[src/rtl/reg_alu_seq.sv]
// reg_alu_seq: register file + ALU datapath core with a command handshake.
// Eight (2**ADDR_W) registers, two live combinational read ports, registered
// carry/zero/negative flags and a one-cycle "done" pulse per committed command.
// Optional build macro REG_ALU_SEQ_MUL_EN: when defined, op 111 is a multi-cycle
// shift-add multiply (IDLE -> MUL -> WB); when undefined, op 111 is a NOP that
// commits in one cycle without touching registers or flags.
module reg_alu_seq #(
    parameter int WIDTH  = 16,
    parameter int ADDR_W = 3
) (
    input  logic              clk,
    input  logic              reset,
    input  logic              cmd_valid,
    output logic              cmd_ready,
    input  logic              sel,
    input  logic [2:0]        op,
    input  logic [ADDR_W-1:0] rd_addr_a,
    input  logic [ADDR_W-1:0] rd_addr_b,
    input  logic [ADDR_W-1:0] wr_addr,
    input  logic [WIDTH-1:0]  d_in,
    output logic [WIDTH-1:0]  d_out_a,
    output logic [WIDTH-1:0]  d_out_b,
    output logic              done,
    output logic              cout,
    output logic              zero,
    output logic              neg
);

    localparam int NREG = 1 << ADDR_W;

    logic [WIDTH-1:0]  regs [NREG];
    logic [WIDTH-1:0]  op_a;
    logic [WIDTH-1:0]  op_b;
    logic              accept;
    logic              alu_cmd;
    logic              start_mul;
    logic [WIDTH-1:0]  alu_res;
    logic              alu_c;
    logic [WIDTH:0]    sum;
    logic              we;
    logic [ADDR_W-1:0] waddr;
    logic [WIDTH-1:0]  wdata;
    logic              mul_wb;
    logic [WIDTH-1:0]  mul_lo;
    logic              mul_ovf;
    logic [ADDR_W-1:0] mul_dst;

    // Operands and read ports are the same live register reads; no forwarding.
    assign op_a    = regs[rd_addr_a];
    assign op_b    = regs[rd_addr_b];
    assign d_out_a = op_a;
    assign d_out_b = op_b;

    assign accept  = cmd_valid & cmd_ready;
    // Single-cycle ALU commits: every op except 111 (MUL or NOP).
    assign alu_cmd = accept & sel & (op != 3'b111);

    // Combinational ALU for the single-cycle ops.
    always_comb begin
        alu_res = '0;
        alu_c   = 1'b0;
        sum     = '0;
        case (op)
            3'b000: begin
                sum     = {1'b0, op_a} + {1'b0, op_b};
                alu_res = sum[WIDTH-1:0];
                alu_c   = sum[WIDTH];
            end
            3'b001: begin
                sum     = {1'b0, op_a} - {1'b0, op_b};
                alu_res = sum[WIDTH-1:0];
                alu_c   = sum[WIDTH];
            end
            3'b010: alu_res = op_a & op_b;
            3'b011: alu_res = op_a | op_b;
            3'b100: alu_res = op_a ^ op_b;
            3'b101: begin
                alu_res = {op_a[WIDTH-2:0], 1'b0};
                alu_c   = op_a[WIDTH-1];
            end
            3'b110: begin
                alu_res = {1'b0, op_a[WIDTH-1:1]};
                alu_c   = op_a[0];
            end
            default: ;
        endcase
    end

`ifdef REG_ALU_SEQ_MUL_EN
    localparam logic [1:0] S_IDLE = 2'd0;
    localparam logic [1:0] S_MUL  = 2'd1;
    localparam logic [1:0] S_WB   = 2'd2;
    localparam int         CNT_W  = $clog2(WIDTH);

    logic [1:0]         state;
    logic [CNT_W-1:0]   cnt;
    logic [WIDTH-1:0]   mcand;
    logic [2*WIDTH-1:0] prod;
    logic [ADDR_W-1:0]  dst;
    logic [WIDTH:0]     part;

    assign cmd_ready = (state == S_IDLE);
    assign start_mul = accept & sel & (op == 3'b111);
    assign mul_wb    = (state == S_WB);
    assign mul_lo    = prod[WIDTH-1:0];
    assign mul_ovf   = |prod[2*WIDTH-1:WIDTH];
    assign mul_dst   = dst;

    // Upper half plus the conditionally added multiplicand, carry kept.
    assign part = {1'b0, prod[2*WIDTH-1:WIDTH]} + {1'b0, (prod[0] ? mcand : {WIDTH{1'b0}})};

    // Multiply sequencer: snapshot operands at accept, WIDTH shift-add steps, then write back.
    always_ff @(posedge clk or negedge reset) begin
        if (!reset) begin
            state <= S_IDLE;
            cnt   <= '0;
            mcand <= '0;
            prod  <= '0;
            dst   <= '0;
        end else begin
            case (state)
                S_IDLE: begin
                    if (start_mul) begin
                        state <= S_MUL;
                        cnt   <= '0;
                        mcand <= op_a;
                        prod  <= {{WIDTH{1'b0}}, op_b};
                        dst   <= wr_addr;
                    end
                end
                S_MUL: begin
                    prod <= {part, prod[WIDTH-1:1]};
                    cnt  <= cnt + 1'b1;
                    if (cnt == CNT_W'(WIDTH - 1)) begin
                        state <= S_WB;
                    end
                end
                S_WB:    state <= S_IDLE;
                default: state <= S_IDLE;
            endcase
        end
    end
`else
    assign cmd_ready = 1'b1;
    assign start_mul = 1'b0;
    assign mul_wb    = 1'b0;
    assign mul_lo    = '0;
    assign mul_ovf   = 1'b0;
    assign mul_dst   = '0;
`endif

    // Write-port select: product write-back, external load, or ALU result.
    always_comb begin
        we    = 1'b0;
        waddr = wr_addr;
        wdata = d_in;
        if (mul_wb) begin
            we    = 1'b1;
            waddr = mul_dst;
            wdata = mul_lo;
        end else if (accept && !sel) begin
            we = 1'b1;
        end else if (alu_cmd) begin
            we    = 1'b1;
            wdata = alu_res;
        end
    end

    // One storage register per address, each with its own write enable.
    generate
        for (genvar gi = 0; gi < NREG; gi++) begin : g_reg
            logic [WIDTH-1:0] q;
            // Register gi captures the write data when addressed.
            always_ff @(posedge clk or negedge reset) begin
                if (!reset) begin
                    q <= '0;
                end else if (we && (waddr == ADDR_W'(gi))) begin
                    q <= wdata;
                end
            end
            assign regs[gi] = q;
        end
    endgenerate

    // Flags follow ALU commits and product write-back only; loads keep them.
    always_ff @(posedge clk or negedge reset) begin
        if (!reset) begin
            cout <= 1'b0;
            zero <= 1'b0;
            neg  <= 1'b0;
        end else if (mul_wb) begin
            cout <= mul_ovf;
            zero <= (mul_lo == '0);
            neg  <= mul_lo[WIDTH-1];
        end else if (alu_cmd) begin
            cout <= alu_c;
            zero <= (alu_res == '0);
            neg  <= alu_res[WIDTH-1];
        end
    end

    // Done pulses the cycle after any commit; a started multiply commits at write-back.
    always_ff @(posedge clk or negedge reset) begin
        if (!reset) begin
            done <= 1'b0;
        end else begin
            done <= mul_wb | (accept & ~start_mul);
        end
    end

endmodule

[config.mk]
export PLATFORM = ihp-sg13g2
export DESIGN_NAME = reg_alu_seq
export DESIGN_NICKNAME = d
export VERILOG_FILES = /design/src/rtl/reg_alu_seq.sv
export SDC_FILE = /design/constraint.sdc
export NUM_CORES = 1
export LEC_CHECK = 0
export BUFFER_PORTS_ARGS = -buffer_cell sg13g2_buf_4
export CORE_MARGIN = 30
export CORE_UTILIZATION = 62
export DETAILED_ROUTE_END_ITERATION = 10
export HOLD_SLACK_MARGIN = 0.1
export PLACE_DENSITY = 0.91
export SYNTH_ARGS = -nofsm -noshare
export SYNTH_HDL_FRONTEND = slang
export SYNTH_SLANG_ARGS = --single-unit
[constraint.sdc]
create_clock -name clk -period 2.9 [get_ports clk]
set_clock_uncertainty 0.05 [all_clocks]
set_input_delay 0.29 -clock clk [delete_from_list [all_inputs] [get_ports clk]]
set_output_delay 0.29 -clock clk [all_outputs]
set_load 0.005 [all_outputs]
[ihp-sg13g2_excerpts/config.mk]
# Excerpt of ihp-sg13g2/config.mk
# A value set with ?= is a default, which the design's own settings replace.
export DONT_USE_CELLS += \
sg13g2_lgcp_1 \
sg13g2_sighold \
sg13g2_slgcp_1 \
sg13g2_dfrbp_2
export MIN_ROUTING_LAYER    ?= Metal2
export MAX_ROUTING_LAYER    ?= Metal5
[ihp-sg13g2_excerpts/tech.lef]
# Excerpt of ihp-sg13g2/lef/sg13g2_tech.lef
LAYER Metal1
  TYPE ROUTING ;
  DIRECTION HORIZONTAL ;
  PITCH 0.42 ;
  WIDTH 0.16 ;
END Metal1
LAYER Metal2
  TYPE ROUTING ;
  DIRECTION VERTICAL ;
  PITCH 0.48 ;
  WIDTH 0.20 ;
END Metal2
LAYER Metal3
  TYPE ROUTING ;
  DIRECTION HORIZONTAL ;
  PITCH 0.42 ;
  WIDTH 0.20 ;
END Metal3
LAYER Metal4
  TYPE ROUTING ;
  DIRECTION VERTICAL ;
  PITCH 0.48 ;
  WIDTH 0.20 ;
END Metal4
LAYER Metal5
  TYPE ROUTING ;
  DIRECTION HORIZONTAL ;
  PITCH 0.42 ;
  WIDTH 0.20 ;
END Metal5
# Excerpt of ihp-sg13g2/lef/sg13g2_stdcell.lef
SITE CoreSite
  CLASS CORE ;
  SIZE 0.48 BY 3.78 ;
END CoreSite
[ihp-sg13g2_excerpts/setRC.tcl]
# Excerpt of ihp-sg13g2/setRC.tcl
# Resistance in kohm and capacitance in pF, per um of wire. Final timing uses extracted values instead.
set_layer_rc -layer Metal2 -resistance 2.53519E-03 -capacitance 1.69121E-04
set_layer_rc -layer Metal3 -resistance 1.54329E-03 -capacitance 1.82832E-04
set_layer_rc -layer Metal4 -resistance 6.31424E-04 -capacitance 1.66454E-04
set_layer_rc -layer Metal5 -resistance 6.84051E-04 -capacitance 8.57431E-05
set_wire_rc -signal -resistance 2.07259E-03 -capacitance 1.73072E-04
set_wire_rc -clock -resistance 2.48603E-03 -capacitance 1.44812E-04
[ihp-sg13g2_excerpts/cells.lib]
/* An excerpt, not the whole library; the values are those that the flow read. It holds, for a
   selection of cell families, the type with the most total area after synthesis of the first run.
   It also covers part of the worst setup path after layout of the first run. Delay tables are given
   for some arcs of that path, cut to the rows and columns near its slews and loads. Of an arc's
   conditions, only those that set its delay on the path are kept. Further tables are examples, with
   their first few index points only. Everything else is left out. */
/* ihp-sg13g2/lib/sg13g2_stdcell_typ_1p20V_25C.lib */
library (sg13g2_stdcell_typ_1p20V_25C) {
  delay_model : table_lookup;
  capacitive_load_unit (1,pf);
  leakage_power_unit : "1pW";
  time_unit : "1ns";
  voltage_unit : "1V";
  input_threshold_pct_fall : 50;
  input_threshold_pct_rise : 50;
  nom_temperature : 25;
  nom_voltage : 1.2;
  output_threshold_pct_fall : 50;
  output_threshold_pct_rise : 50;
  slew_lower_threshold_pct_fall : 20;
  slew_lower_threshold_pct_rise : 20;
  slew_upper_threshold_pct_fall : 80;
  slew_upper_threshold_pct_rise : 80;
  operating_conditions (sg13g2_stdcell_typ_1p20V_25C) {
    process : 1;
    temperature : 25;
    voltage : 1.2;
  }
  lu_table_template (TIMING_DELAY_7x7ds1) {
    variable_1 : input_net_transition;
    variable_2 : total_output_net_capacitance;
  }
  power_lut_template (passive_POWER_7x1ds1) {
    variable_1 : input_transition_time;
  }
  cell (sg13g2_a21oi_1) {
    area : 9.072;
    pin (Y) {
      direction : "output";
      function : "!((A1*A2)+B1)";
      max_capacitance : 0.3;
      timing () {
        related_pin : "B1";
        timing_sense : negative_unate;
        timing_type : combinational;
        when : "(A1 * !A2)";
        cell_fall (TIMING_DELAY_7x7ds1) {
          index_1 ("0.0186, 0.0966, 0.174");
          index_2 ("0.001, 0.0234");
          values ( \
            "0.0222611, 0.0743531", \
            "0.0440485, 0.120523", \
            "0.0556424, 0.155019" \
          );
        }
      }
    }
    pin (A1) {
      direction : "input";
      capacitance : 0.00301392;
      rise_capacitance : 0.00298592;
      fall_capacitance : 0.00304192;
    }
    pin (A2) {
      direction : "input";
      capacitance : 0.00304949;
      rise_capacitance : 0.00309582;
      fall_capacitance : 0.00300316;
    }
    pin (B1) {
      direction : "input";
      capacitance : 0.00287829;
      rise_capacitance : 0.0029488;
      fall_capacitance : 0.00280779;
    }
  }
  cell (sg13g2_buf_1) {
    area : 7.2576;
    cell_leakage_power : 110.317;
    pin (X) {
      direction : "output";
      function : "A";
      max_capacitance : 0.3;
    }
    pin (A) {
      direction : "input";
      capacitance : 0.00226339;
      rise_capacitance : 0.00229273;
      fall_capacitance : 0.00223405;
    }
  }
  cell (sg13g2_buf_4) {
    area : 14.5152;
    pin (X) {
      direction : "output";
      function : "A";
      max_capacitance : 1.2;
      timing () {
        related_pin : "A";
        timing_sense : positive_unate;
        timing_type : combinational;
        cell_rise (TIMING_DELAY_7x7ds1) {
          index_1 ("0.0186, 0.0966");
          index_2 ("0.001, 0.0936");
          values ( \
            "0.0708627, 0.146472", \
            "0.112562, 0.189354" \
          );
        }
      }
    }
    pin (A) {
      direction : "input";
      capacitance : 0.00370215;
      rise_capacitance : 0.0038592;
      fall_capacitance : 0.00354511;
    }
  }
  cell (sg13g2_dfrbpq_1) {
    area : 48.9888;
    cell_leakage_power : 510.516;
    pin (Q) {
      direction : "output";
      function : "IQ";
      max_capacitance : 0.3;
    }
    pin (CLK) {
      direction : "input";
      capacitance : 0.00276968;
      rise_capacitance : 0.00296935;
      fall_capacitance : 0.00253673;
      internal_power () {
        rise_power (passive_POWER_7x1ds1) {
          index_1 ("0.0186, 0.0966, 0.174");
          values ( \
            "0.0110468, 0.0106605, 0.0106869" \
          );
        }
      }
    }
    pin (D) {
      direction : "input";
      capacitance : 0.00141962;
      rise_capacitance : 0.00140953;
      fall_capacitance : 0.00142972;
    }
    pin (RESET_B) {
      direction : "input";
      capacitance : 0.00508666;
      rise_capacitance : 0.00509659;
      fall_capacitance : 0.00507838;
    }
    ff (IQ,IQN) {
      clear : "RESET_B'";
      clocked_on : "CLK";
      next_state : "D";
    }
  }
  cell (sg13g2_mux4_1) {
    area : 38.1024;
    cell_leakage_power : 464.975;
    pin (X) {
      direction : "output";
      function : "(A0*(!S0*!S1))+(A1*(S0*!S1))+(A2*(!S0*S1))+(A3*(S0*S1))";
      max_capacitance : 0.3;
    }
    pin (A0) {
      direction : "input";
      capacitance : 0.0027824;
      rise_capacitance : 0.00282588;
      fall_capacitance : 0.00273892;
    }
    pin (A1) {
      direction : "input";
      capacitance : 0.00275974;
      rise_capacitance : 0.00280055;
      fall_capacitance : 0.00271894;
    }
    pin (A2) {
      direction : "input";
      capacitance : 0.00278105;
      rise_capacitance : 0.0028228;
      fall_capacitance : 0.0027393;
    }
    pin (A3) {
      direction : "input";
      capacitance : 0.00284281;
      rise_capacitance : 0.00288339;
      fall_capacitance : 0.00280222;
    }
    pin (S0) {
      direction : "input";
      capacitance : 0.00824878;
      rise_capacitance : 0.00983066;
      fall_capacitance : 0.0066669;
    }
    pin (S1) {
      direction : "input";
      capacitance : 0.00501805;
      rise_capacitance : 0.0050733;
      fall_capacitance : 0.0049628;
    }
  }
  cell (sg13g2_nand2_1) {
    area : 7.2576;
    cell_leakage_power : 81.2456;
    pin (Y) {
      direction : "output";
      function : "!(A*B)";
      max_capacitance : 0.3;
    }
    pin (A) {
      direction : "input";
      capacitance : 0.00288593;
      rise_capacitance : 0.00292764;
      fall_capacitance : 0.00284422;
    }
    pin (B) {
      direction : "input";
      capacitance : 0.00297812;
      rise_capacitance : 0.00309603;
      fall_capacitance : 0.0028602;
    }
  }
  cell (sg13g2_nand4_1) {
    area : 10.8864;
    pin (Y) {
      direction : "output";
      function : "!(A*B*C*D)";
      max_capacitance : 0.3;
      timing () {
        related_pin : "B";
        timing_sense : negative_unate;
        timing_type : combinational;
        cell_fall (TIMING_DELAY_7x7ds1) {
          index_1 ("0.0186, 0.0966, 0.174, 0.3294");
          index_2 ("0.001, 0.0234, 0.039");
          values ( \
            "0.0712232, 0.249198, 0.371532", \
            "0.0971045, 0.281225, 0.404159", \
            "0.115536, 0.311595, 0.435433", \
            "0.142168, 0.366828, 0.495835" \
          );
        }
      }
    }
    pin (A) {
      direction : "input";
      capacitance : 0.00287103;
      rise_capacitance : 0.00290247;
      fall_capacitance : 0.00283958;
    }
    pin (B) {
      direction : "input";
      capacitance : 0.00301034;
      rise_capacitance : 0.00310698;
      fall_capacitance : 0.00291369;
    }
    pin (C) {
      direction : "input";
      capacitance : 0.00302907;
      rise_capacitance : 0.00313842;
      fall_capacitance : 0.00291972;
    }
    pin (D) {
      direction : "input";
      capacitance : 0.00299934;
      rise_capacitance : 0.00312127;
      fall_capacitance : 0.00287742;
    }
  }
  cell (sg13g2_nor2b_1) {
    area : 9.072;
    pin (Y) {
      direction : "output";
      function : "!(A+!B_N)";
      max_capacitance : 0.3;
      timing () {
        related_pin : "B_N";
        timing_sense : positive_unate;
        timing_type : combinational;
        cell_fall (TIMING_DELAY_7x7ds1) {
          index_1 ("0.0186, 0.0966");
          index_2 ("0.001, 0.0234");
          values ( \
            "0.0589287, 0.112919", \
            "0.0923238, 0.147495" \
          );
        }
      }
    }
    pin (A) {
      direction : "input";
      capacitance : 0.00292348;
      rise_capacitance : 0.00299738;
      fall_capacitance : 0.00284958;
    }
    pin (B_N) {
      direction : "input";
      capacitance : 0.00226593;
      rise_capacitance : 0.00229613;
      fall_capacitance : 0.00223574;
    }
  }
  cell (sg13g2_o21ai_1) {
    area : 9.072;
    cell_leakage_power : 126.64;
    pin (Y) {
      direction : "output";
      function : "!((A1+A2)*B1)";
      max_capacitance : 0.3;
      timing () {
        related_pin : "A2";
        timing_sense : negative_unate;
        timing_type : combinational;
        cell_rise (TIMING_DELAY_7x7ds1) {
          index_1 ("0.0966, 0.174");
          index_2 ("0.001, 0.0234");
          values ( \
            "0.0878974, 0.251992", \
            "0.108542, 0.286795" \
          );
        }
      }
    }
    pin (A1) {
      direction : "input";
      capacitance : 0.00337155;
      rise_capacitance : 0.00346418;
      fall_capacitance : 0.00327892;
    }
    pin (A2) {
      direction : "input";
      capacitance : 0.0033406;
      rise_capacitance : 0.00352754;
      fall_capacitance : 0.00315366;
    }
    pin (B1) {
      direction : "input";
      capacitance : 0.00320963;
      rise_capacitance : 0.00329962;
      fall_capacitance : 0.00311964;
    }
  }
}
Word level (Yosys, flattened, before mapping)
Index checks and enable logic that the tools add are counted.
W data, S select, Z words.
{"block": "op_classes", "reduce_logical": 13, "n_mul": 0, "muxes": 12, "n_bitwise": 7, "n_shift": 0, "n_lt_le_gt_ge": 2, "add_sub_neg": 2, "n_div": 0, "eq_ne": 14}
{"cell": "$pmux W16 S7", "n": 1}
{"cell": "$bmux W16 S3", "n": 2}
{"cell": "$mux W16", "n": 6}
{"cell": "$eq A3 B3 Y1 const B", "n": 7}
{"cell": "$add A16 B16 Y17", "n": 1}
{"cell": "$sub A16 B16 Y17", "n": 1}
{"cell": "$and A16 B16 Y16", "n": 1}
{"cell": "$logic_not A16 Y1", "n": 1}
{"cell": "$or A16 B16 Y16", "n": 1}
{"cell": "$xor A16 B16 Y16", "n": 1}
{"cell": "$eq A3 B2 Y1 const B", "n": 4}
{"cell": "$logic_and A1 B1 Y1", "n": 9}
{"cell": "$ge A4 B4 Y1 const B", "n": 2}
{"cell": "$not A3 Y4", "n": 2}
{"cell": "$eq A3 B1 Y1 const B", "n": 2}
{"cell": "$logic_not A3 Y1", "n": 2}
{"cell": "$pmux W1 S4", "n": 1}
{"cell": "$ne A3 B3 Y1 const B", "n": 1}
{"cell": "$and A1 B1 Y1", "n": 2}
{"cell": "$mux W1", "n": 2}
{"cell": "$logic_not A1 Y1", "n": 1}
{"block": "word_totals", "mem_count": 0, "ramBits": 0, "latchBits": 0, "mem_bits_ro": 0, "elab_cells": 62, "register_bits": 132}

Depth between registers and ports, before layout
Gate-level depths: netlist of the first run.
{"block": "depth", "depth_word": 8, "depth_mapped": 20, "mapped_depth_nobuf": 15}

Worst setup path after synthesis of the first run
Ideal clock, no wire load.
{"block": "synth_path", "path_type": "input port to flip-flop", "start": "input port rd_addr_a[2]", "end": "register g_reg[0].q[15]", "slack_ns": 0.315, "arrival_time_ns": 2.413, "path_stages": 19, "setup_ns": 0.122, "n_path_buf": 6, "cell_sequence": "buf_16 > mux4_1 > mux2_1 > buf_8 > nand2b_1 > a221oi_1 > buf_2 > o21ai_1 > and3_1 > buf_4 > or4_1 > and3_1 > buf_8 > mux2_1 > nand4_1 > a221oi_1 > and2_1 > buf_8 > o21ai_1"}
{"block": "synth_via", "elab_chain_len": 8, "word_cells_on_any_way": 12, "classes_between": "add/sub (2); mux (6); bitwise (4)"}
{"element": "start, declared", "line": "17", "rtl": "input logic [ADDR_W-1:0] rd_addr_a,"}
{"element": "$not A3 Y4 (implied by the code) (*)", "line": "49", "rtl": "assign op_a = regs[rd_addr_a];"}
{"element": "$bmux W16 S3 (*)", "line": "49"}
{"element": "$mux W16 (implied by the code) (*) (2 in a row)", "line": "49"}
{"element": "net d_out_a[1]", "line": "21", "rtl": "output logic [WIDTH-1:0] d_out_a,"}
{"element": "$sub A16 B16 Y17 or $add A16 B16 Y17 (tied branches)", "line": "70, 65"}
{"element": "$pmux W16 S7 (*)", "line": "63", "rtl": "case (op)"}
{"element": "$mux W16 (*)", "line": "163", "rtl": "end else if (alu_cmd) begin"}
{"element": "$mux W16 (*)", "line": "161", "rtl": "end else if (accept && !sel) begin"}
{"element": "end signal, assigned", "line": "178", "rtl": "q <= wdata;"}
{"element": "end, declared", "line": "172", "rtl": "logic [WIDTH-1:0] q;"}
The timed path passes the listed nets; every way through them passes the cells marked *. The select of a mux whose other input is x is not followed.
A chain may end at the register's enable or synchronous reset.

Worst setup path in the final report of the first run
{"block": "layout_path", "start": "input port rd_addr_a[2]", "end": "register g_reg[3].q[9]"}
{"block": "layout_via", "elab_chain_len": 8, "word_cells_on_any_way": 12, "classes_between": "add/sub (2); mux (6); bitwise (4)"}
{"element": "$not A3 Y4 (implied by the code) (*)", "line": "49"}
{"element": "$bmux W16 S3 (*)", "line": "49"}
{"element": "$mux W16 (implied by the code) (*) (2 in a row)", "line": "49"}
{"element": "$sub A16 B16 Y17, or another cell as far along", "line": "70", "rtl": "sum = {1'b0, op_a} - {1'b0, op_b};"}
{"element": "$pmux W16 S7 (*)", "line": "63"}
{"element": "$mux W16 (*)", "line": "163"}
{"element": "$mux W16 (*)", "line": "161"}
{"element": "end signal, assigned", "line": "178"}
{"element": "end, declared", "line": "172"}
Every way passes the cells marked *; elsewhere a longest branch is shown, timed or not. The select of a mux whose other input is x is not followed.

Cells and area after synthesis of the first run, for the excerpt's cell types
{"lib_cell": "dfrbpq_1", "n": 132, "total_area_um2": 6466.5}
{"lib_cell": "mux4_1", "n": 64, "total_area_um2": 2438.6}
{"lib_cell": "o21ai_1", "n": 154, "total_area_um2": 1397.1}
{"lib_cell": "nand2_1", "n": 154, "total_area_um2": 1117.7}
{"lib_cell": "buf_1", "n": 74, "total_area_um2": 537.1}
{"lib_cell": "a21oi_1", "n": 53, "total_area_um2": 480.8}
{"lib_cell": "buf_4", "n": 13, "total_area_um2": 188.7}
{"lib_cell": "nand4_1", "n": 15, "total_area_um2": 163.3}
{"lib_cell": "nor2b_1", "n": 17, "total_area_um2": 154.2}
{"lib_cell": "other types (33)", "n": 444, "total_area_um2": 5507.6}
{"lib_cell": "total", "n": 1120, "total_area_um2": 18451.5}

Worst setup path after layout of the first run, arc by arc
Extracted parasitics: loads include the wires, and delays are computed at the effective capacitance, not at the whole load.
{"block": "layout_launch", "path_type": "input port to flip-flop", "port_arrival_ns": 0.2900}
{"lib_cell": "buf_4", "arc": "A to X", "edge_in_out": "rise to rise", "input_wire_delay_ns": 0.0001, "input_slew_ns": 0.0002, "output_load_pF": 0.0628, "cell_delay_ns": 0.1108}
{"lib_cell": "buf_4", "arc": "A to X", "edge_in_out": "rise to rise", "input_wire_delay_ns": 0.0008, "input_slew_ns": 0.0766, "output_load_pF": 0.0864, "cell_delay_ns": 0.1712}
{"lib_cell": "buf_2", "arc": "A to X", "edge_in_out": "rise to rise", "input_wire_delay_ns": 0.0022, "input_slew_ns": 0.1014, "output_load_pF": 0.0643, "cell_delay_ns": 0.1902}
{"lib_cell": "mux4_1", "arc": "S0 to X", "edge_in_out": "rise to fall", "input_wire_delay_ns": 0.0005, "input_slew_ns": 0.1374, "output_load_pF": 0.0105, "cell_delay_ns": 0.2819}
{"lib_cell": "nor2b_1", "arc": "B_N to Y", "edge_in_out": "fall to fall", "input_wire_delay_ns": 0.0002, "input_slew_ns": 0.0608, "output_load_pF": 0.0119, "cell_delay_ns": 0.1035}
{"lib_cell": "a21oi_2", "arc": "B1 to Y", "edge_in_out": "fall to rise", "input_wire_delay_ns": 0.0002, "input_slew_ns": 0.0906, "output_load_pF": 0.0275, "cell_delay_ns": 0.1480}
{"lib_cell": "inv_2", "arc": "A to Y", "edge_in_out": "rise to fall", "input_wire_delay_ns": 0.0008, "input_slew_ns": 0.1446, "output_load_pF": 0.0365, "cell_delay_ns": 0.1159}
{"lib_cell": "buf_1", "arc": "A to X", "edge_in_out": "fall to fall", "input_wire_delay_ns": 0.0005, "input_slew_ns": 0.0928, "output_load_pF": 0.0352, "cell_delay_ns": 0.1663}
{"lib_cell": "mux2_1", "arc": "S to X", "edge_in_out": "fall to rise", "input_wire_delay_ns": 0.0007, "input_slew_ns": 0.1145, "output_load_pF": 0.0052, "cell_delay_ns": 0.1668}
{"lib_cell": "a21oi_1", "arc": "A2 to Y", "edge_in_out": "rise to fall", "input_wire_delay_ns": 0.0001, "input_slew_ns": 0.0550, "output_load_pF": 0.0075, "cell_delay_ns": 0.0856}
{"lib_cell": "nand3_1", "arc": "C to Y", "edge_in_out": "fall to rise", "input_wire_delay_ns": 0.0001, "input_slew_ns": 0.0897, "output_load_pF": 0.0114, "cell_delay_ns": 0.0947}
{"lib_cell": "a21oi_1", "arc": "B1 to Y", "edge_in_out": "rise to fall", "input_wire_delay_ns": 0.0002, "input_slew_ns": 0.0836, "output_load_pF": 0.0034, "cell_delay_ns": 0.0484}
{"lib_cell": "a21oi_1", "arc": "B1 to Y", "edge_in_out": "fall to rise", "input_wire_delay_ns": 0.0000, "input_slew_ns": 0.0626, "output_load_pF": 0.0248, "cell_delay_ns": 0.2059}
{"lib_cell": "nand4_1", "arc": "B to Y", "edge_in_out": "rise to fall", "input_wire_delay_ns": 0.0002, "input_slew_ns": 0.2251, "output_load_pF": 0.0048, "cell_delay_ns": 0.1593}
{"lib_cell": "nand3_1", "arc": "C to Y", "edge_in_out": "fall to rise", "input_wire_delay_ns": 0.0000, "input_slew_ns": 0.1142, "output_load_pF": 0.0040, "cell_delay_ns": 0.0766}
{"lib_cell": "nand4_1", "arc": "B to Y", "edge_in_out": "rise to fall", "input_wire_delay_ns": 0.0000, "input_slew_ns": 0.0831, "output_load_pF": 0.0196, "cell_delay_ns": 0.2440}
{"lib_cell": "nor2_2", "arc": "A to Y", "edge_in_out": "fall to rise", "input_wire_delay_ns": 0.0004, "input_slew_ns": 0.2424, "output_load_pF": 0.0120, "cell_delay_ns": 0.1281}
{"lib_cell": "a21oi_2", "arc": "B1 to Y", "edge_in_out": "rise to fall", "input_wire_delay_ns": 0.0002, "input_slew_ns": 0.0891, "output_load_pF": 0.0466, "cell_delay_ns": 0.1143}
{"lib_cell": "o21ai_1", "arc": "A2 to Y", "edge_in_out": "fall to rise", "input_wire_delay_ns": 0.0009, "input_slew_ns": 0.1625, "output_load_pF": 0.0160, "cell_delay_ns": 0.2232}
{"block": "layout_path_end", "arrival_time_ns": 3.1335, "t_required_ns": 3.0587, "slack_ns": -0.0748}

==> results of run 1 <==
-- logic make-up (layout without fill, tap and decap cells) --
logic type	after synthesis	in the layout	share of synthesized area
and+or+nand+nor	398	398	0.187
buffers and inverters	151	374	0.0891
AOI/OAI and AO/OA	278	278	0.150
muxes	137	137	0.204
other	1	1	0.000393
DFF	132	132	0.350
xor gates and xnor gates	23	23	0.0181
-- layout by cell type, fill, tap and decap left out, drive strengths merged, types with 4 or more instances in the layout --
cell	n
buf	338
o21ai	154
nand2	154
dfrbpq	132
mux2	73
mux4	64
a21oi	60
nor2	56
nand3	36
inv	34
nand2b	29
a22oi	25
a21o	23
nor3	21
nor2b	19
a221oi	16
and2	16
and3	16
nand4	15
or2	14
xnor2	14
and4	10
xor2	9
nand3b	5
or3	4
-- cell usage after synthesis --
| library cell | n |
|---|---|
| mux2_1 | 71 |
| nor3_1 | 19 |
| buf_4 | 13 |
| a22oi_1 | 25 |
| inv_2 | 2 |
| or3_2 | 1 |
| a21o_1 | 22 |
| xor2_1 | 9 |
| and4_1 | 10 |
| or3_1 | 3 |
| nand2b_2 | 2 |
| nand3b_1 | 5 |
| nor4_1 | 1 |
| and3_2 | 2 |
| nor2_1 | 54 |
| xnor2_1 | 14 |
| nand2b_1 | 27 |
| buf_8 | 18 |
| buf_16 | 5 |
| buf_2 | 11 |
| nand2_1 | 154 |
| a21oi_1 | 53 |
| mux2_2 | 2 |
| o21ai_1 | 154 |
| nand3_1 | 36 |
| nor2_2 | 2 |
| inv_1 | 28 |
| and2_1 | 16 |
| buf_1 | 74 |
| or4_1 | 2 |
| and3_1 | 14 |
| nand4_1 | 15 |
| nor2b_1 | 17 |
| a221oi_1 | 16 |
| or2_1 | 14 |
| mux4_1 | 64 |
| nor3_2 | 2 |
| a21o_2 | 1 |
| a21oi_2 | 7 |
| dfrbpq_1 | 132 |
| nor2b_2 | 2 |
| tiehi | 1 |
-- worst max-delay path: stages --
cell     delay (ps)
buf_4           110
buf_4           170
buf_2           190
mux4_1          280
nor2b_1         100
a21oi_2         150
inv_2           120
buf_1           170
mux2_1          170
a21oi_1          90
nand3_1          90
a21oi_1          50
a21oi_1         210
nand4_1         160
nand3_1          80
nand4_1         240
nor2_2          130
a21oi_2         110
o21ai_1         220
-- repair_timing --
| action | 4_1_cts | 5_1_grt |
|---|---|---|
| resized for setup | 0 | 20 |
| hold endpoints to repair | 3 | 0 |
| setup buffers | 0 | 15 |
| hold buffers | 2 | 0 |
| setup endpoints to repair | 0 | 66 |
-- through the flow --
stage                     cell area, um2  std cells
after floorplan                    18500       1120
after global placement             19600       1273
after detailed placement           19600       1273
after CTS                          21100       1328
after global routing               21300       1343
final                              21300       1343
-- layout make-up --
type | instances | area (um2)
Clock buffer | 49 | 1500
Sequential cell | 132 | 6470
Timing Repair Buffer | 291 | 2770
Inverter | 30 | 167
Clock inverter | 4 | 21.8
Fill cell | 1109 | 7950
Multi-Input combinational cell | 836 | 10300
Tie cell | 1 | 7.26
-- flip-flops by register name (all words and copies together) (netlist names) --
name and cells:
g.q 128, cout 1, done 1, neg 1, zero 1
-- worst max path at each step --
stage | start | end | cells past startpoint
6_report | rd_addr_a[2] | g_reg[3].q[9] | 19
5_1_grt | g_reg[6].q[0] | g_reg[3].q[14] | 16
3_3_place_gp | rd_addr_b[2] | g_reg[4].q[13] | 16
3_5_place_dp | rd_addr_a[2] | g_reg[4].q[15] | 16
4_1_cts | g_reg[3].q[1] | g_reg[4].q[15] | 15
2_1_floorplan | rd_addr_a[2] | g_reg[0].q[15] | 19
-- layer usage --
| layer | wire length, um | share of wire |
|---|---|---|
| Metal4 | 12600 | 0.22 |
| Metal3 | 22100 | 0.38 |
| Metal2 | 23100 | 0.39 |
| Metal5 | 712 | 0.012 |
-- power breakdown --
| part | switching, mW | internal (mW) |
|---|---|---|
| Sequential | 0.313 | 3.03 |
| Combinational | 1.67 | 1.27 |
| Clock | 0.783 | 1.64 |
| Total | 2.76 | 5.94 |
==> metrics.md, run 1 <==
| Metric | Value |
|---|---|
| Post-Syn Area | ~18000 um2 |
| Max-fanout violation count | 1 |
| Count of state elements after synthesis | 132 |
| DR pass1 iterations | 6 |
| Share of the synthesized area in the top cell type | 0.350 |
| PwrDens | ~410 nW/um2 |
| Reg-to-reg slack, setup | -50 ps |
| Biggest area consumer among synthesized cells | dfrbpq_1 |
| Hold_ws | between 150 and 200 ps |
| Layer with the highest usage | Metal2 |
| Hold Startpoint | d_in[11] |
| Clock Sinks | about 130 |
| Iter 0 DRT Violations | 1605 |
| Port Buffers | 67 |
| Overall power | around 8.7 mW |
| Placed wire-length estimate | about 34 mm |
| Die area | 54100 um2 |
| Via count | approximately 12000 |
| Max-Cap Viols | 0 |
| Failing checks | fanout limit, setup timing |
| R2r worst-path depth | 17 |
| CP max FO | 8 |
| Grt total ovfl | 0 |
| Maximum buffer depth of the clock tree | 3 |
| Post-layout util | 0.728 |
| Vias in the first global route | slightly above 10000 |
| Core area | a little under 30000 um2 |
| Share of layout cells above drive strength 1 | 0.136 |
| Antenna cells | 0 |
| Min Tclk post-route | between 2000 and 3000 ps |
| Worst-path clk slew | approximately 30 ps |
| Largest net degree at the start of global routing | 17 |
| Starting density of the core | 0.631 |
| Synth Warn # | 1 |
| Mapped Cells | ~1100 |
| Fmax | 336 MHz |
| CP Data Required Time | around 3100 ps |
| Period Utilization, post-route | 1.03 |
| Htree depth | 5 |
| Normalized max-slew margin | 0.742 |
| Hold Vio Cnt, Final | 0 |
| DRC Markers | 0 |
| Final Slew Violations | 0 |
| Pre-CTS setup slack | -179 ps |
| Setup ws final | -74.8 ps |
| Setup TNS Final | -350 ps |
| FF-to-FF End | g_reg[3].q[14] |
| WL final | a little under 60 mm |
| Distinct cells, synth | 42 |
| Row Count | 45 |
| Area grow syn2layout | 15.3% |
| Synth top area cells | dfrbpq_1 35%, mux4_1 13%, o21ai_1 7.6% |
| Final GP Congestion | approximately 0.52 |
| CTS root buf | buf_8 |
| FF-to-FF Start | g_reg[6].q[0] |
| Metal2 Use GR | 0.314 |
| Num CTS Buffers | 49 |
| Worst vdd ir | a little over 8 mV |
| Worst-margin pin slew | approximately 650 ps |
| Metal3 global-route usage | 0.181 |
| WS Path Type | in -> reg |
| Die Wd | roughly 230 um |
| Worst-Skew Late Latency | 390 ps |
| Net Count, Synth | ~1200 |
| Hold depth | 4 |
| Lkg Pwr | roughly 700 nW |
| I/O pin total | 69 |
| Metal4 Use GR | 0.0471 |
| CTS tree | done |
| Worst hold endpoint | g_reg[3].q[11] |
| Run status | complete, but fails checks |
| Total GRT Usage | 0.131 |
| Routed length per placed instance | 43.5 um |
| Die Ht | approximately 230 um |
| Register area share after synthesis | 0.350 |
| Crit path launch type | input pin |
| Setup crit end kind | register |
| Detail Route Antenna Nets | 0 |
| Avg Cell Area, Syn | between 15 and 20 um2 |
| Drt via density | around 8.6 |
| Final Setup Violations | 16 |
| Hold Crit Class | in -> reg |
| N_taps | 0 |
| NumNets Final | 1373 |
| Initial antenna violation count | 0 |
| CP Data Arrival Time | around 3100 ps |
| First-pass GRT wire length | slightly above 80 mm |
Note: power is estimated with default switching activity, not from simulation.
==> run 2: changes to the inputs <==
Settings changed: ABC_AREA set to 1, CTS_CLUSTER_SIZE set to 7.
==> run 2 against run 1 <==
The run ends with fanout limit unresolved. Critical endpoint is now g_reg[6].q[14]. First-iteration DRC count down 38%. Maximum frequency up 7.4%. Core utilization about the same. Sequential power down 6%. Synthesized cell count up 24%. Synthesized area down 6.4%. Global-route usage down 1.6 points. Cell area down 5.2%. Hold slack better by 4.8 ps. Largest power group unchanged. Clock power down 3%.
==> metrics.md, run 2 <==
| Metric | Value |
|---|---|
| I/O pin total | 69 (unchanged) |
| Most frequent cells in the layout | 237 x a21oi_1, 206 x nand2_1, 168 x buf_1, 162 x nor2_1, 139 x inv_1 |
| Initial antenna violation count | 0 (unchanged) |
| FF+latch area | 6470 um2 (about the same) |
| Post-Syn Area | 17300 um2 (-6.4%) |
| Failing checks | fanout limit |
| Hold Crit Class | in -> reg |
| Routed length per placed instance | 28.2 um (-35%) |
| Fmax | 361 MHz (+7.4%) |
| Hold Vio Cnt, Final | 0 (unchanged) |
| Reg-to-reg slack, setup | 130 ps (+180 ps) |
| Iter 0 DRT Violations | 999 (-38%) |
| Die area | 51500 um2 (-4.8%) |
| CP Data Arrival Time | 2960 ps (-170 ps) |
| Setup TNS Final | 0 ps (+350 ps) |
| Post-route insts no fill | 1596 (+19%) |
| Die Wd | 227 um (-2.4%) |
| Vias in the first global route | 10200 (-1.5%) |
| Grt total ovfl | 0 (unchanged) |
| CP max FO | 8 (unchanged) |
| Pre-CTS setup slack | -92.1 ps (+86.4 ps) |
| CTS root buf | buf_8 |
| CP max stage delay | 190 ps (-90 ps) |
| Most numerous cell in the Yosys netlist | a21oi_1 |
| Starting density of the core | 0.623 (-0.00789) |
| Htree depth | 5 (unchanged) |
| R2r worst-path depth | 34 (+17) |
| Synth top area cells | dfrbpq_1 37%, a21oi_1 13%, nand2_1 8.7% |
| Lkg Pwr | 640 nW (-8.2%) |
| Period Utilization, post-route | 0.955 (-0.0704) |
| Final GP Congestion | 0.529 (+2.1%) |
| CP max stage cell | dfrbpq_1 |
| Placed instance count | 1537 (+21%) |
| Max reg flops | 128 (unchanged) |
| Distinct cells, synth | 33 (-21%) |
| Worst-margin pin slew | 843 ps (+197 ps) |
| Maximum buffer depth of the clock tree | 3 (unchanged) |
| Num CTS Buffers | 49 (unchanged) |
| Setup crit end kind | register |
| Row Count | 44 (-2.2%) |
| Hold_ws | 199 ps (+4.83 ps) |
| Worst vdd ir | 10.2 mV (+23%) |
| Drt via density | 6.91 (-20%) |
| NumNets Final | 1626 (+18%) |
| Post-Layout Inst Area | 20200 um2 (-5.2%) |
| Normalized max-slew margin | 0.664 (-0.0785) |
| Clock Sinks | 132 (unchanged) |
| Hold Startpoint | sel |
| Share of the synthesized area in the top cell type | 0.374 (+0.0240) |
| Count of state elements after synthesis | 132 (unchanged) |
| Antenna cells | 0 (unchanged) |
| Register area share after synthesis | 0.374 (+0.0240) |
| PwrDens | 347 nW/um2 (-15%) |
| Synth top cells by count | 238 x a21oi_1, 208 x nand2_1, 163 x nor2_1, 137 x inv_1, 132 x dfrbpq_1 |
| Run status | complete, but fails checks |
| Worst-Skew Late Latency | 370 ps (-20 ps) |
| Share of layout cells above drive strength 1 | 0.120 (-0.0152) |
| Placed wire-length estimate | 33.1 mm (-4.0%) |
| Post-layout util | 0.728 (about the same) |
| FF-to-FF Start | g_reg[3].q[1] |
| N_taps | 0 (unchanged) |
| Commonest non-fill, non-tap cell in the layout | a21oi_1 |
| Min Tclk post-route | 2770 ps (-204 ps) |
| Overall power | 7.01 mW (-19%) |
| Via count | 11000 (-4.7%) |
| FF-to-FF End | g_reg[6].q[14] |
| Reg with most FFs | g.q |
| Port Buffers | 67 (unchanged) |
| WS Path Type | reg -> reg |
| Detail Route Antenna Nets | 0 (unchanged) |
| Avg Cell Area, Syn | 12.4 um2 (-24%) |
| Crit path launch type | register |
| First-pass GRT wire length | 69.0 mm (-14%) |
| Mapped Cells | 1388 (+24%) |
| Cell mode on critical path | nand2_2 |
| Total GRT Usage | 0.114 (-0.0164) |
| WL final | 45.0 mm (-23%) |
| DRC Markers | 0 (unchanged) |
| Hold depth | 4 (unchanged) |
| Largest net degree at the start of global routing | 17 (unchanged) |
| Area of the multi-input gates | 8940 um2 (-14%) |
| Biggest area consumer among synthesized cells | dfrbpq_1 |
| Core area | 27700 um2 (-5.2%) |
| Area grow syn2layout | 16.8% |
| Synth Warn # | 1 (unchanged) |
| DR pass1 iterations | 5 (-1) |
| Net Count, Synth | 1420 (+23%) |
| DP Area | 18500 um2 (-5.2%) |
| Die Ht | 227 um (-2.4%) |
| Setup ws final | 129 ps (+204 ps) |
| Predominant post-synthesis flop cell | dfrbpq_1 |
| Final Setup Violations | 0 (-16) |
| CTS tree | done |
| Worst-path clk slew | 20 ps (about the same) |
| Max-Cap Viols | 0 (unchanged) |
| Max-fanout violation count | 1 (unchanged) |
| Final Slew Violations | 0 (unchanged) |
| Worst hold endpoint | zero |
| CP Data Required Time | 3090 ps (+30 ps) |
| Fill count | 1162 (+4.8%) |
[run 2: logic make-up (layout without fill, tap and decap cells)]
logic type,after synthesis,in the layout,synth area share
DFF,132,132,0.374
and+or+nand+nor,573,573,0.269
AOI/OAI and AO/OA,434,434,0.242
xor gates and xnor gates,6,6,0.00504
buffers and inverters,241,449,0.108
other,1,1,0.000420
muxes,1,1,0.00105
[run 2: repair_timing]
item                                    CTS  global route
endpoints found under the setup margin    0            41
hold buffers                              1             0
hold endpoints to repair                  1             0
resized for setup                         0             8
setup buffers                             0             5
[run 2: how the worst max path moves through the flow]
stage                              from              to  slack, ps  cells past startpoint
after CTS                 g_reg[3].q[1]  g_reg[4].q[13]        160                     32
after global routing      g_reg[7].q[1]  g_reg[6].q[14]        -40                     33
final                     g_reg[3].q[1]  g_reg[6].q[14]        130                     34
after floorplan            rd_addr_b[2]  g_reg[0].q[15]        390                     30
after global placement     rd_addr_b[2]  g_reg[2].q[13]          4                     26
after detailed placement   rd_addr_b[2]  g_reg[0].q[12]        -90                     28
[run 2: final cells by class]
cell class / count / area share
multi-input cells: 1014 / 0.443
inverters: 142 / 0.0398
repair buffers: 254 / 0.120
flip-flops and latches: 132 / 0.321
tie cells: 1 / 0.000360
clock inverters: 4 / 0.00108
clock buffers: 49 / 0.0746
[run 2: worst max-delay path, delay by kind of cell, from the launching register on]
kind | cells | cell delay (ps)
compound gates | 1 | 140
buf+inv | 2 | 240
flops | 1 | 190
simple gates | 31 | 2030
[run 2: metal layers]
| layer | global-route usage | up-vias | routed length, um |
|---|---|---|---|
| Metal1 | - | 5113 | - |
| Metal2 | 0.284 | 5093 | 20400 |
| Metal3 | 0.174 | 822 | 19400 |
| Metal4 | 0.0120 | 4 | 5240 |
| Metal5 | 0 | - | 83 |
[run 2: power by group]
group / total [mW] / switching [mW] / internal [mW]
combinational: 1.51 / 0.942 / 0.572
sequential: 3.15 / 0.198 / 2.95
clock: 2.35 / 0.709 / 1.64
